==> config.mk <==
export PLATFORM = asap7
export DESIGN_NAME = alarm_time_set
export DESIGN_NICKNAME = d
export VERILOG_FILES = /design/src/rtl/alarm_time_set_pkg.sv /design/src/rtl/alarm_time_set_button_repeat.sv /design/src/rtl/alarm_time_set.sv
export SDC_FILE = /design/constraint.sdc
export NUM_CORES = 1
export LEC_CHECK = 0
export BUFFER_PORTS_ARGS = -buffer_cell BUFx2_ASAP7_75t_R
export CAP_MARGIN = 10
export CORE_AREA = 1.5 1.5 14.7 14.9
export CORNER = WC
export DETAILED_ROUTE_END_ITERATION = 12
export DIE_AREA = 0 0 16.2 16.4
export PLACE_DENSITY = 0.55
export SYNTH_ARGS = -nofsm -noshare
export SYNTH_HDL_FRONTEND = slang
export SYNTH_SLANG_ARGS = --single-unit
==> constraint.sdc <==
# times in ps, capacitances in fF
create_clock -name clk_fast -period 500 [get_ports clk_fast]
set_input_delay 75 -clock clk_fast [delete_from_list [all_inputs] [get_ports clk_fast]]
set_output_delay 75 -clock clk_fast [all_outputs]
set_load 5 [all_outputs]
==> src/rtl/alarm_time_set_pkg.sv <==
// Shared types, constants and BCD step helpers for the alarm-time setter.
package alarm_time_set_pkg;

  // One BCD digit
  typedef logic [3:0] bcd_t;

  // Power-up / reset alarm time is 12:00 AM
  localparam bcd_t HOURS_RESET_MSD = 4'd1;
  localparam bcd_t HOURS_RESET_LSD = 4'd2;

  // Largest legal minute digits
  localparam bcd_t MINUTES_MSD_MAX = 4'd5;
  localparam bcd_t MINUTES_LSD_MAX = 4'd9;

  // Width of the per-button hold counter (covers delays up to 65535)
  localparam int HOLD_CNT_W = 16;
  typedef logic [HOLD_CNT_W-1:0] hold_cnt_t;

  // Auto-repeat progress of a held button:
  //   IDLE   - no repeat pending (button released, disabled, or no fresh press)
  //   FIRST  - waiting out the long initial delay after a press
  //   REPEAT - issuing increments at the shorter repeat period
  typedef enum logic [1:0] {
    HOLD_IDLE   = 2'd0,
    HOLD_FIRST  = 2'd1,
    HOLD_REPEAT = 2'd2
  } hold_state_t;

  // Result of one hours increment; toggle_pm is set on the 11 -> 12 step
  typedef struct packed {
    bcd_t msd;
    bcd_t lsd;
    logic toggle_pm;
  } hours_step_t;

  // Result of one minutes increment
  typedef struct packed {
    bcd_t msd;
    bcd_t lsd;
  } minutes_step_t;

  // 12-hour clock face: 12 -> 1 -> ... -> 11 -> 12, never 0
  function automatic hours_step_t next_hours(input bcd_t msd, input bcd_t lsd);
    hours_step_t r;
    r.msd       = msd;
    r.lsd       = lsd + 4'd1;
    r.toggle_pm = 1'b0;
    if (msd == HOURS_RESET_MSD && lsd == HOURS_RESET_LSD) begin
      r.msd = 4'd0;
      r.lsd = 4'd1;
    end else if (msd == 4'd1 && lsd == 4'd1) begin
      r.lsd       = 4'd2;
      r.toggle_pm = 1'b1;
    end else if (lsd == 4'd9) begin
      r.msd = 4'd1;
      r.lsd = 4'd0;
    end
    return r;
  endfunction

  // 00..59 wrapping counter; the wrap deliberately does not carry into hours
  function automatic minutes_step_t next_minutes(input bcd_t msd, input bcd_t lsd);
    minutes_step_t r;
    r.msd = msd;
    r.lsd = lsd + 4'd1;
    if (lsd == MINUTES_LSD_MAX) begin
      r.lsd = 4'd0;
      if (msd == MINUTES_MSD_MAX) begin
        r.msd = 4'd0;
      end else begin
        r.msd = msd + 4'd1;
      end
    end
    return r;
  endfunction

endpackage

==> src/rtl/alarm_time_set_button_repeat.sv <==
// One user button: 2-flop synchroniser, rising-edge detect and optional
// hold-to-auto-repeat. Produces the synchronised level and a one-cycle inc.
module alarm_time_set_button_repeat #(
  parameter int unsigned REPEAT_DELAY  = 32768,
  parameter int unsigned REPEAT_PERIOD = 8192,
  parameter bit          REPEAT_EN     = 1'b1
) (
  input  logic clk_fast,
  input  logic reset,
  input  logic en,
  input  logic btn,
  output logic level,
  output logic inc
);
  import alarm_time_set_pkg::*;

  // Counter compares against "one less" because the counter is cleared on
  // the edge that applies an increment, so that edge itself is cycle one.
  localparam hold_cnt_t DELAY_LAST  = hold_cnt_t'(REPEAT_DELAY - 1);
  localparam hold_cnt_t PERIOD_LAST = hold_cnt_t'(REPEAT_PERIOD - 1);

  logic        s1;
  logic        s2;
  logic        p;
  hold_cnt_t   cnt;
  logic        cnt_clr;
  logic        cnt_step;
  hold_state_t state;
  hold_state_t state_next;

  assign level = s2;

  // Synchroniser keeps running even when disabled so that a button already
  // held when en rises is seen as old news rather than a fresh edge
  always_ff @(posedge clk_fast or posedge reset) begin
    if (reset) begin
      s1 <= 1'b0;
      s2 <= 1'b0;
      p  <= 1'b0;
    end else begin
      s1 <= btn;
      s2 <= s1;
      p  <= s2;
    end
  end

  // Repeat-state register
  always_ff @(posedge clk_fast or posedge reset) begin
    if (reset) begin
      state <= HOLD_IDLE;
    end else begin
      state <= state_next;
    end
  end

  // Hold counter: counts cycles since the last increment while armed
  always_ff @(posedge clk_fast or posedge reset) begin
    if (reset) begin
      cnt <= '0;
    end else if (cnt_clr) begin
      cnt <= '0;
    end else if (cnt_step) begin
      cnt <= cnt + 1'b1;
    end
  end

  // Edge/repeat decision; repeats only ever follow a genuine enabled press
  always_comb begin
    state_next = state;
    inc        = 1'b0;
    cnt_clr    = 1'b0;
    cnt_step   = 1'b0;
    if (!en || !s2) begin
      state_next = HOLD_IDLE;
      cnt_clr    = 1'b1;
    end else if (!p) begin
      inc        = 1'b1;
      cnt_clr    = 1'b1;
      state_next = REPEAT_EN ? HOLD_FIRST : HOLD_IDLE;
    end else begin
      case (state)
        HOLD_FIRST: begin
          if (cnt == DELAY_LAST) begin
            inc        = 1'b1;
            cnt_clr    = 1'b1;
            state_next = HOLD_REPEAT;
          end else begin
            cnt_step = 1'b1;
          end
        end
        HOLD_REPEAT: begin
          if (cnt == PERIOD_LAST) begin
            inc     = 1'b1;
            cnt_clr = 1'b1;
          end else begin
            cnt_step = 1'b1;
          end
        end
        default: begin
          cnt_clr = 1'b1;
        end
      endcase
    end
  end

endmodule

==> src/rtl/alarm_time_set.sv <==
// Alarm-time writer: turns hours/minutes/arm buttons into the 12-hour BCD
// alarm setting and enable flag consumed by the alarm comparator.
module alarm_time_set #(
  parameter int unsigned REPEAT_DELAY  = 32768,
  parameter int unsigned REPEAT_PERIOD = 8192
) (
  input  logic       clk_fast,
  input  logic       reset,
  input  logic       en,
  input  logic       btn_hours,
  input  logic       btn_minutes,
  input  logic       btn_arm,
  output logic       alarm_pm,
  output logic [3:0] alarm_hours_msd,
  output logic [3:0] alarm_hours_lsd,
  output logic [3:0] alarm_minutes_msd,
  output logic [3:0] alarm_minutes_lsd,
  output logic [3:0] alarm_seconds_msd,
  output logic [3:0] alarm_seconds_lsd,
  output logic       alarm_enable,
  output logic       setting_active
);
  import alarm_time_set_pkg::*;

  logic          hours_level;
  logic          hours_inc;
  logic          minutes_level;
  logic          minutes_inc;
  logic          unused_arm_level;
  logic          arm_inc;
  hours_step_t   hours_step;
  minutes_step_t minutes_step;

  // The alarm always fires on the whole minute
  assign alarm_seconds_msd = 4'd0;
  assign alarm_seconds_lsd = 4'd0;

  alarm_time_set_button_repeat #(
    .REPEAT_DELAY (REPEAT_DELAY),
    .REPEAT_PERIOD(REPEAT_PERIOD),
    .REPEAT_EN    (1'b1)
  ) u_hours (
    .clk_fast(clk_fast),
    .reset   (reset),
    .en      (en),
    .btn     (btn_hours),
    .level   (hours_level),
    .inc     (hours_inc)
  );

  alarm_time_set_button_repeat #(
    .REPEAT_DELAY (REPEAT_DELAY),
    .REPEAT_PERIOD(REPEAT_PERIOD),
    .REPEAT_EN    (1'b1)
  ) u_minutes (
    .clk_fast(clk_fast),
    .reset   (reset),
    .en      (en),
    .btn     (btn_minutes),
    .level   (minutes_level),
    .inc     (minutes_inc)
  );

  // Arming is a toggle, so holding the button must never repeat
  alarm_time_set_button_repeat #(
    .REPEAT_DELAY (REPEAT_DELAY),
    .REPEAT_PERIOD(REPEAT_PERIOD),
    .REPEAT_EN    (1'b0)
  ) u_arm (
    .clk_fast(clk_fast),
    .reset   (reset),
    .en      (en),
    .btn     (btn_arm),
    .level   (unused_arm_level),
    .inc     (arm_inc)
  );

  // Candidate next values; only committed when the matching inc fires
  always_comb begin
    hours_step   = next_hours(alarm_hours_msd, alarm_hours_lsd);
    minutes_step = next_minutes(alarm_minutes_msd, alarm_minutes_lsd);
  end

  // Alarm setting registers; hours and minutes update independently
  always_ff @(posedge clk_fast or posedge reset) begin
    if (reset) begin
      alarm_pm          <= 1'b0;
      alarm_hours_msd   <= HOURS_RESET_MSD;
      alarm_hours_lsd   <= HOURS_RESET_LSD;
      alarm_minutes_msd <= 4'd0;
      alarm_minutes_lsd <= 4'd0;
      alarm_enable      <= 1'b0;
      setting_active    <= 1'b0;
    end else begin
      if (hours_inc) begin
        alarm_hours_msd <= hours_step.msd;
        alarm_hours_lsd <= hours_step.lsd;
        if (hours_step.toggle_pm) begin
          alarm_pm <= ~alarm_pm;
        end
      end
      if (minutes_inc) begin
        alarm_minutes_msd <= minutes_step.msd;
        alarm_minutes_lsd <= minutes_step.lsd;
      end
      if (arm_inc) begin
        alarm_enable <= ~alarm_enable;
      end
      setting_active <= hours_level | minutes_level;
    end
  end

endmodule

; Yosys cells after proc, flatten, opt, wreduce, memory -nomap -nowiden
; Cells that the tools add are included.
[totals]
regBits = 82
inputBits = 6
output_inout_bits = 27
wordCells = 140
[op_classes]
n_addsub = 6
n_eq_ne = 25
n_mux = 65
n_bitwise = 3
n_reduce_logical = 19
[ops]
columns = op, count
row1 = $mux 16, 6
row2 = $add 16x1->16 const B, 3
row3 = $eq 16x13->1 const B, 3
row4 = $eq 16x15->1 const B, 3
row5 = $mux 1, 32
row6 = $mux 2, 12
row7 = $ne 3x3->1 const B, 6
row8 = $pmux 1 s2, 9
row9 = $mux 4, 4
row10 = $mux 8, 2
row11 = $add 4x1->4 const B, 3
row12 = $reduce_and 2->1, 5
row13 = $eq 4x1->1 const B, 2
row14 = $eq 4x4->1 const B, 2
row15 = $reduce_bool 2->1, 4
row16 = $eq 2x1->1 const B, 3
row17 = $eq 2x2->1 const B, 3
row18 = $eq 4x2->1 const B, 1
row19 = $eq 4x3->1 const B, 1
row20 = $logic_not 1->1, 4
row21 = $logic_or 1x1->1, 3
row22 = $reduce_and 3->1, 1
row23 = $logic_and 1x1->1, 2
row24 = $ne 2x2->1 const B, 1
row25 = other kinds (2), 3

; Depth between registers and ports, before layout
[logic_depth]
word_depth = 7
ltp_mapped = 8
mapped_depth_nobuf = 6

; Hierarchy
; Synthesis repeated with hierarchy kept, for this count alone.
[hier_totals]
cells_unflattened = 399
hier_area_um2 = 61.105
[by_module_without_submodules]
columns = module, instances, cells_per_inst, area_each_um2, seq_area_each_um2
row1 = alarm_time_set_button_repeat at u_hours, 1, 112, 17.394, 7.961
row2 = alarm_time_set_button_repeat at u_minutes, 1, 104, 16.461, 7.961
row3 = alarm_time_set_button_repeat at u_arm, 1, 85, 13.968, 7.582
row4 = alarm_time_set, 1, 98, 13.282, 6.065

; Worst setup path after synthesis
; OpenSTA, ideal clock, no wires.
[synth_timing]
path_kind = flip-flop to flip-flop
start = reg u_minutes.cnt[0]
end = reg alarm_minutes_lsd[3]
setup_time_ps = 38.1
arrival_ps = 535.5
t_required_ps = 461.9
slack_ps = -73.6
path_stages_with_launch = 7
path_buffers = 0
synth_period_minus_slack_ps = 573.6
path_cell_list = DFFASRHQNx1 > OR5x2 > OR5x2 > OR3x2 > OA21x2 > OR5x1 > NAND3x1
[synth_between]
elab_chain_len = 5
word_cells_on_any_way = 7
classes_between = eq/ne (2) / mux (5)
[synth_lines]
columns = element, line_no
row1 = "start, declared", alarm_time_set_button_repeat.sv:25  ; hold_cnt_t cnt;
row2 = "start signal, assigned", alarm_time_set_button_repeat.sv:63  ; cnt <= cnt + 1'b1;
row3 = $eq 16x13->1 / $eq 16x15->1 (equally long branches), "alarm_time_set_button_repeat.sv:92, alarm_time_set_button_repeat.sv:83"
row4 = "$mux 1, on equally long branches", "alarm_time_set_button_repeat.sv:92, alarm_time_set_button_repeat.sv:83"
row5 = $pmux 1 s2 *, alarm_time_set_button_repeat.sv:81  ; case (state)
row6 = $mux 1 *, alarm_time_set_button_repeat.sv:76  ; end else if (!p) begin
row7 = $mux 1 *, alarm_time_set_button_repeat.sv:73  ; if (!en || !s2) begin
row8 = "end signal, assigned", alarm_time_set.sv:104  ; alarm_minutes_lsd <= minutes_step.lsd;
row9 = "end, declared", alarm_time_set.sv:17  ; output logic [3:0] alarm_minutes_lsd,
; Mark *: on every way between the ends. The rest lies on a longest branch, timed or not.
; A chain may end at the register's enable or synchronous reset.

; Worst setup path after layout
; Ends and elaborated chain as after synthesis.

==> metrics.md <==
| Metric | Value |
|---|---|
| Run status | complete, but fails checks |
| Failing checks | negative setup slack |
| Buffers on Ports | 21 |
| Final hold viol count | 0 |
| Largest family of logic cells by synthesized area | simple AND/OR/NAND/NOR gates |
| Final HPWL DP | 623 µm |
| Pwr dens | 4720 nW/µm² |
| Ant diodes | 0 |
| RSZ-0062 raised after global routing | yes |
| Area growth syn-to-layout | 22.5% |
| DIE AREA | 266 µm² |
| Root buf cell | BUFx4 |
| CP required | about 560 ps |
| Clk Latency, worst-skew pair | roughly 94 ps |
| CTS tree | built |
| Initial Utilization | just over 30% |
| Final WS setup | -20.0 ps |
| CP dominant cell by count | OR5x2 |
| Clock Path Buffers | 2 |
| # clock sinks | between 70 and 80 |
| XOR/XNOR Fraction of Synth Area | between 6 and 7% |
| Avg WL per Cell | about 1.5 µm |
| Simple logic cell fraction of the synthesized area | approximately a quarter |
| Synth unique cells | 34 |
| Seq cells post-synth | between 70 and 80 |
| Hold Crit Class | primary input to asynchronous set/reset pin |
| Die Ht | between 15 and 20 µm |
| Critical path capture point type | flop |
| Combinational cell fraction of total power | around 29% |
| First-pass GRT wire length | approximately 1500 µm |
| Fmax achieved | about 1.9 GHz |
| Critical path arrival | about 600 ps |
| Sequential cell area | between 20 and 30 µm² |
| Period utilization | 104% |
| Post-synthesis cell count | approximately 350 |
| Worst r2r src | u_minutes.cnt[0] |
| Pre-CTS setup slack | -22.6 ps |
| Cells on worst reg2reg path | 6 |
| Sequential area share after synthesis | a little over half |
| Clock power share | 31.0% |
| Internal power | 0.000194 W |
| Worst reg2reg path endpoint | alarm_minutes_lsd[3] |
| IO Pins | 33 |
| Max cap viols | 0 |
| Pleak | 633 nW |
| Setup crit start | u_minutes.cnt[0] |
| Critical Path Slowest Stage Cell | DFFASRHQNx1 |
| Reg2reg setup slack | -20 ps |
| Layout cell share with drive strength beyond 1 | 30.4% |
| Area share of fa/ha/maj cells after synthesis | 0% |
| FP Rows | between 40 and 50 |
| FILL cells | 844 |
| Tot GR Track Use | under 10% |
| Sequential share of power | 40.2% |
| Crit path cell chain | OR5x2 > OR5x2 > OR3x2 > OA21x2 > OR5x1 > NAND3x1 |
| Mapped Area | between 50 and 60 µm² |
| WL final | around 870 µm |
| Commonest non-fill, non-tap cells in the layout | DFFASRHQNx1, TIEHIx1, BUFx2, AND3x1, INVx1 |
| Final #Nets | between 400 and 500 |
| Total gr overflow | 0 |
| Mean post-synth cell area | around 0.16 µm² |
| CP max stage delay | 98 ps |
| DRT iter0 DRCs | 70 |
| H-tree depth | 3 |
| Largest net degree at the start of global routing | 46 |
| Vias | about 3400 |
| Worst setup endpoint | alarm_minutes_lsd[3] |
| CTS clk-pin slew, worst paths | about 38 ps |
| DRC | 0 |
| Post-route ant nets | 0 |
| Vias per cell | 5.84 |
| Critical Path Start Type | flop |
| Placed insts | 565 |
| Chip Width | 16.2 µm |
| Relative slew slack | approximately a third |
| 1st-pass router iterations | 4 |
| Gpl congestion | around 0.56 |
| Layout Cells excl Fill | slightly below 600 |
| Peak VDD IR | about 1300 µV |
| YS warnings | 1 |
| Sw frac | between 30% and 40% |
| CTS Buf Count | 9 |
| Least-Margin Pin Slew | around 220 ps |
| Worst Path Class, Setup | flop to flop |
| Setup_tns | -83.1 ps |
| Multi-input logic area | 22.3 µm² |
| Compound-cell area share of the yosys netlist | roughly 7.6% |
| Slew Limit Fails | 0 |
| Max Fanout on Critical Path | 5 |
| Vias in the first global route | 3237 |
| Final setup fails | 7 |
| Final Critical Period | around 520 ps |
| Core Region | 174 µm² |
| Skew final | roughly 6.3 ps |
| Switch Pwr | 0.000120 W |
## power groups by stage
stage | combinational, W | sequential [W] | clock [W]
after global routing | 0.0000956 | 0.000128 | 0.000104
after detailed placement | 0.0000903 | 0.000129 | 0
after floorplan | 0.0000731 | 0.000127 | 0
after global placement | 0.0000896 | 0.000129 | 0
final | 0.0000907 | 0.000126 | 0.0000974
after CTS | 0.0000913 | 0.000127 | 0.0000999
## timing repair
| action | CTS | global route |
|---|---|---|
| hold buffers | 6 | 0 |
| setup endpoints to repair | 9 | 14 |
| cloned | 0 | 0 |
| hold endpoints to repair | 3 | 0 |
| resized for setup | 1 | 1 |
| setup buffers | 3 | 1 |
| pin swaps | 7 | 6 |
## Yosys cell counts, drive strengths merged
library cell / n / area [µm²]
NAND2: 30 / 2.62
NAND3: 2 / 0.321
OR4: 7 / 0.758
AND2: 18 / 1.57
OR5: 6 / 0.729
AND3: 41 / 3.59
XOR2: 10 / 1.60
AO21: 8 / 0.700
AND5: 2 / 0.233
DFFASRHQN: 78 / 29.6
TIEHI: 1 / 0.0437
AO221: 1 / 0.146
OAI21: 12 / 1.40
OA33: 1 / 0.146
NOR3: 1 / 0.160
OR2: 14 / 1.25
AOI21: 2 / 0.233
TIELO: 1 / 0.0437
AO32: 1 / 0.117
INV: 35 / 1.55
BUF: 17 / 1.24
OA21: 9 / 0.919
NOR2: 8 / 0.700
AND4: 5 / 0.510
OA211: 3 / 0.350
XNOR2: 11 / 1.78
OR3: 22 / 1.94
OAI22: 1 / 0.146
## through the flow
step	utilization [%]	power, W	hold WS, ps	area (µm²)
after floorplan	-	0.000200	56.1	58.8
after global placement	36.7	0.000219	67.4	64.0
after detailed placement	36.7	0.000220	68.2	64.0
after CTS	38.2	0.000318	24.6	66.5
after global routing	38.2	0.000328	21.2	66.6
final	38.2	0.000315	25.5	66.6
## final cells by class
cell class | count | area share, %
tap | 98 | 4.29
sequential | 78 | 44.4
timing repair buffer | 60 | 6.83
clock buffer | 12 | 2.25
clock inverter | 4 | 0.482
inverter | 35 | 2.36
multi-input combinational | 215 | 33.5
tie | 89 | 5.85
## flip-flops by register name, indices dropped and copies added, names as in the netlist, 2 cells and up
register / flops
u_arm.cnt: 16
alarm_minutes_lsd: 4
u_hours.cnt: 16
alarm_minutes_msd: 4
u_minutes.state: 2
u_hours.state: 2
u_minutes.cnt: 16
alarm_hours_lsd: 4
## critical path, delay by kind of cell, from the launching register on
family,cells,cell delay [ps]
AOI/OAI and AO/OA,1,48
DFF,1,98
and+or+nand+nor,5,342
## cells by family (layout without fill, tap and decap cells)
family | Yosys count | after routing
buffers and inverters | 52 | 111
DFF | 78 | 78
xor gates and xnor gates | 21 | 21
other | 2 | 89
and+or+nand+nor | 156 | 156
AOI/OAI and AO/OA | 38 | 38
## worst min path at each step
stage                            from                 end
after CTS                     btn_arm            u_arm.s1
final                           reset  alarm_hours_lsd[2]
after global placement       u_arm.s1         u_arm.level
after floorplan               btn_arm            u_arm.s1
after detailed placement     u_arm.s1         u_arm.level
after global routing      btn_minutes        u_minutes.s1
## metal layers
| metal | wire [µm] | global-route usage [%] | share of wire [%] |
|---|---|---|---|
| M2 | 378 | 9.88 | 43 |
| M3 | 407 | 7.74 | 47 |
| M4 | 75 | 2.22 | 8.6 |
| M5 | 9 | 0.956 | 1.0 |
| M6 | 0 | 0 | 0 |
| M7 | 0 | 0 | 0 |
(Power assumes the default switching activity.)
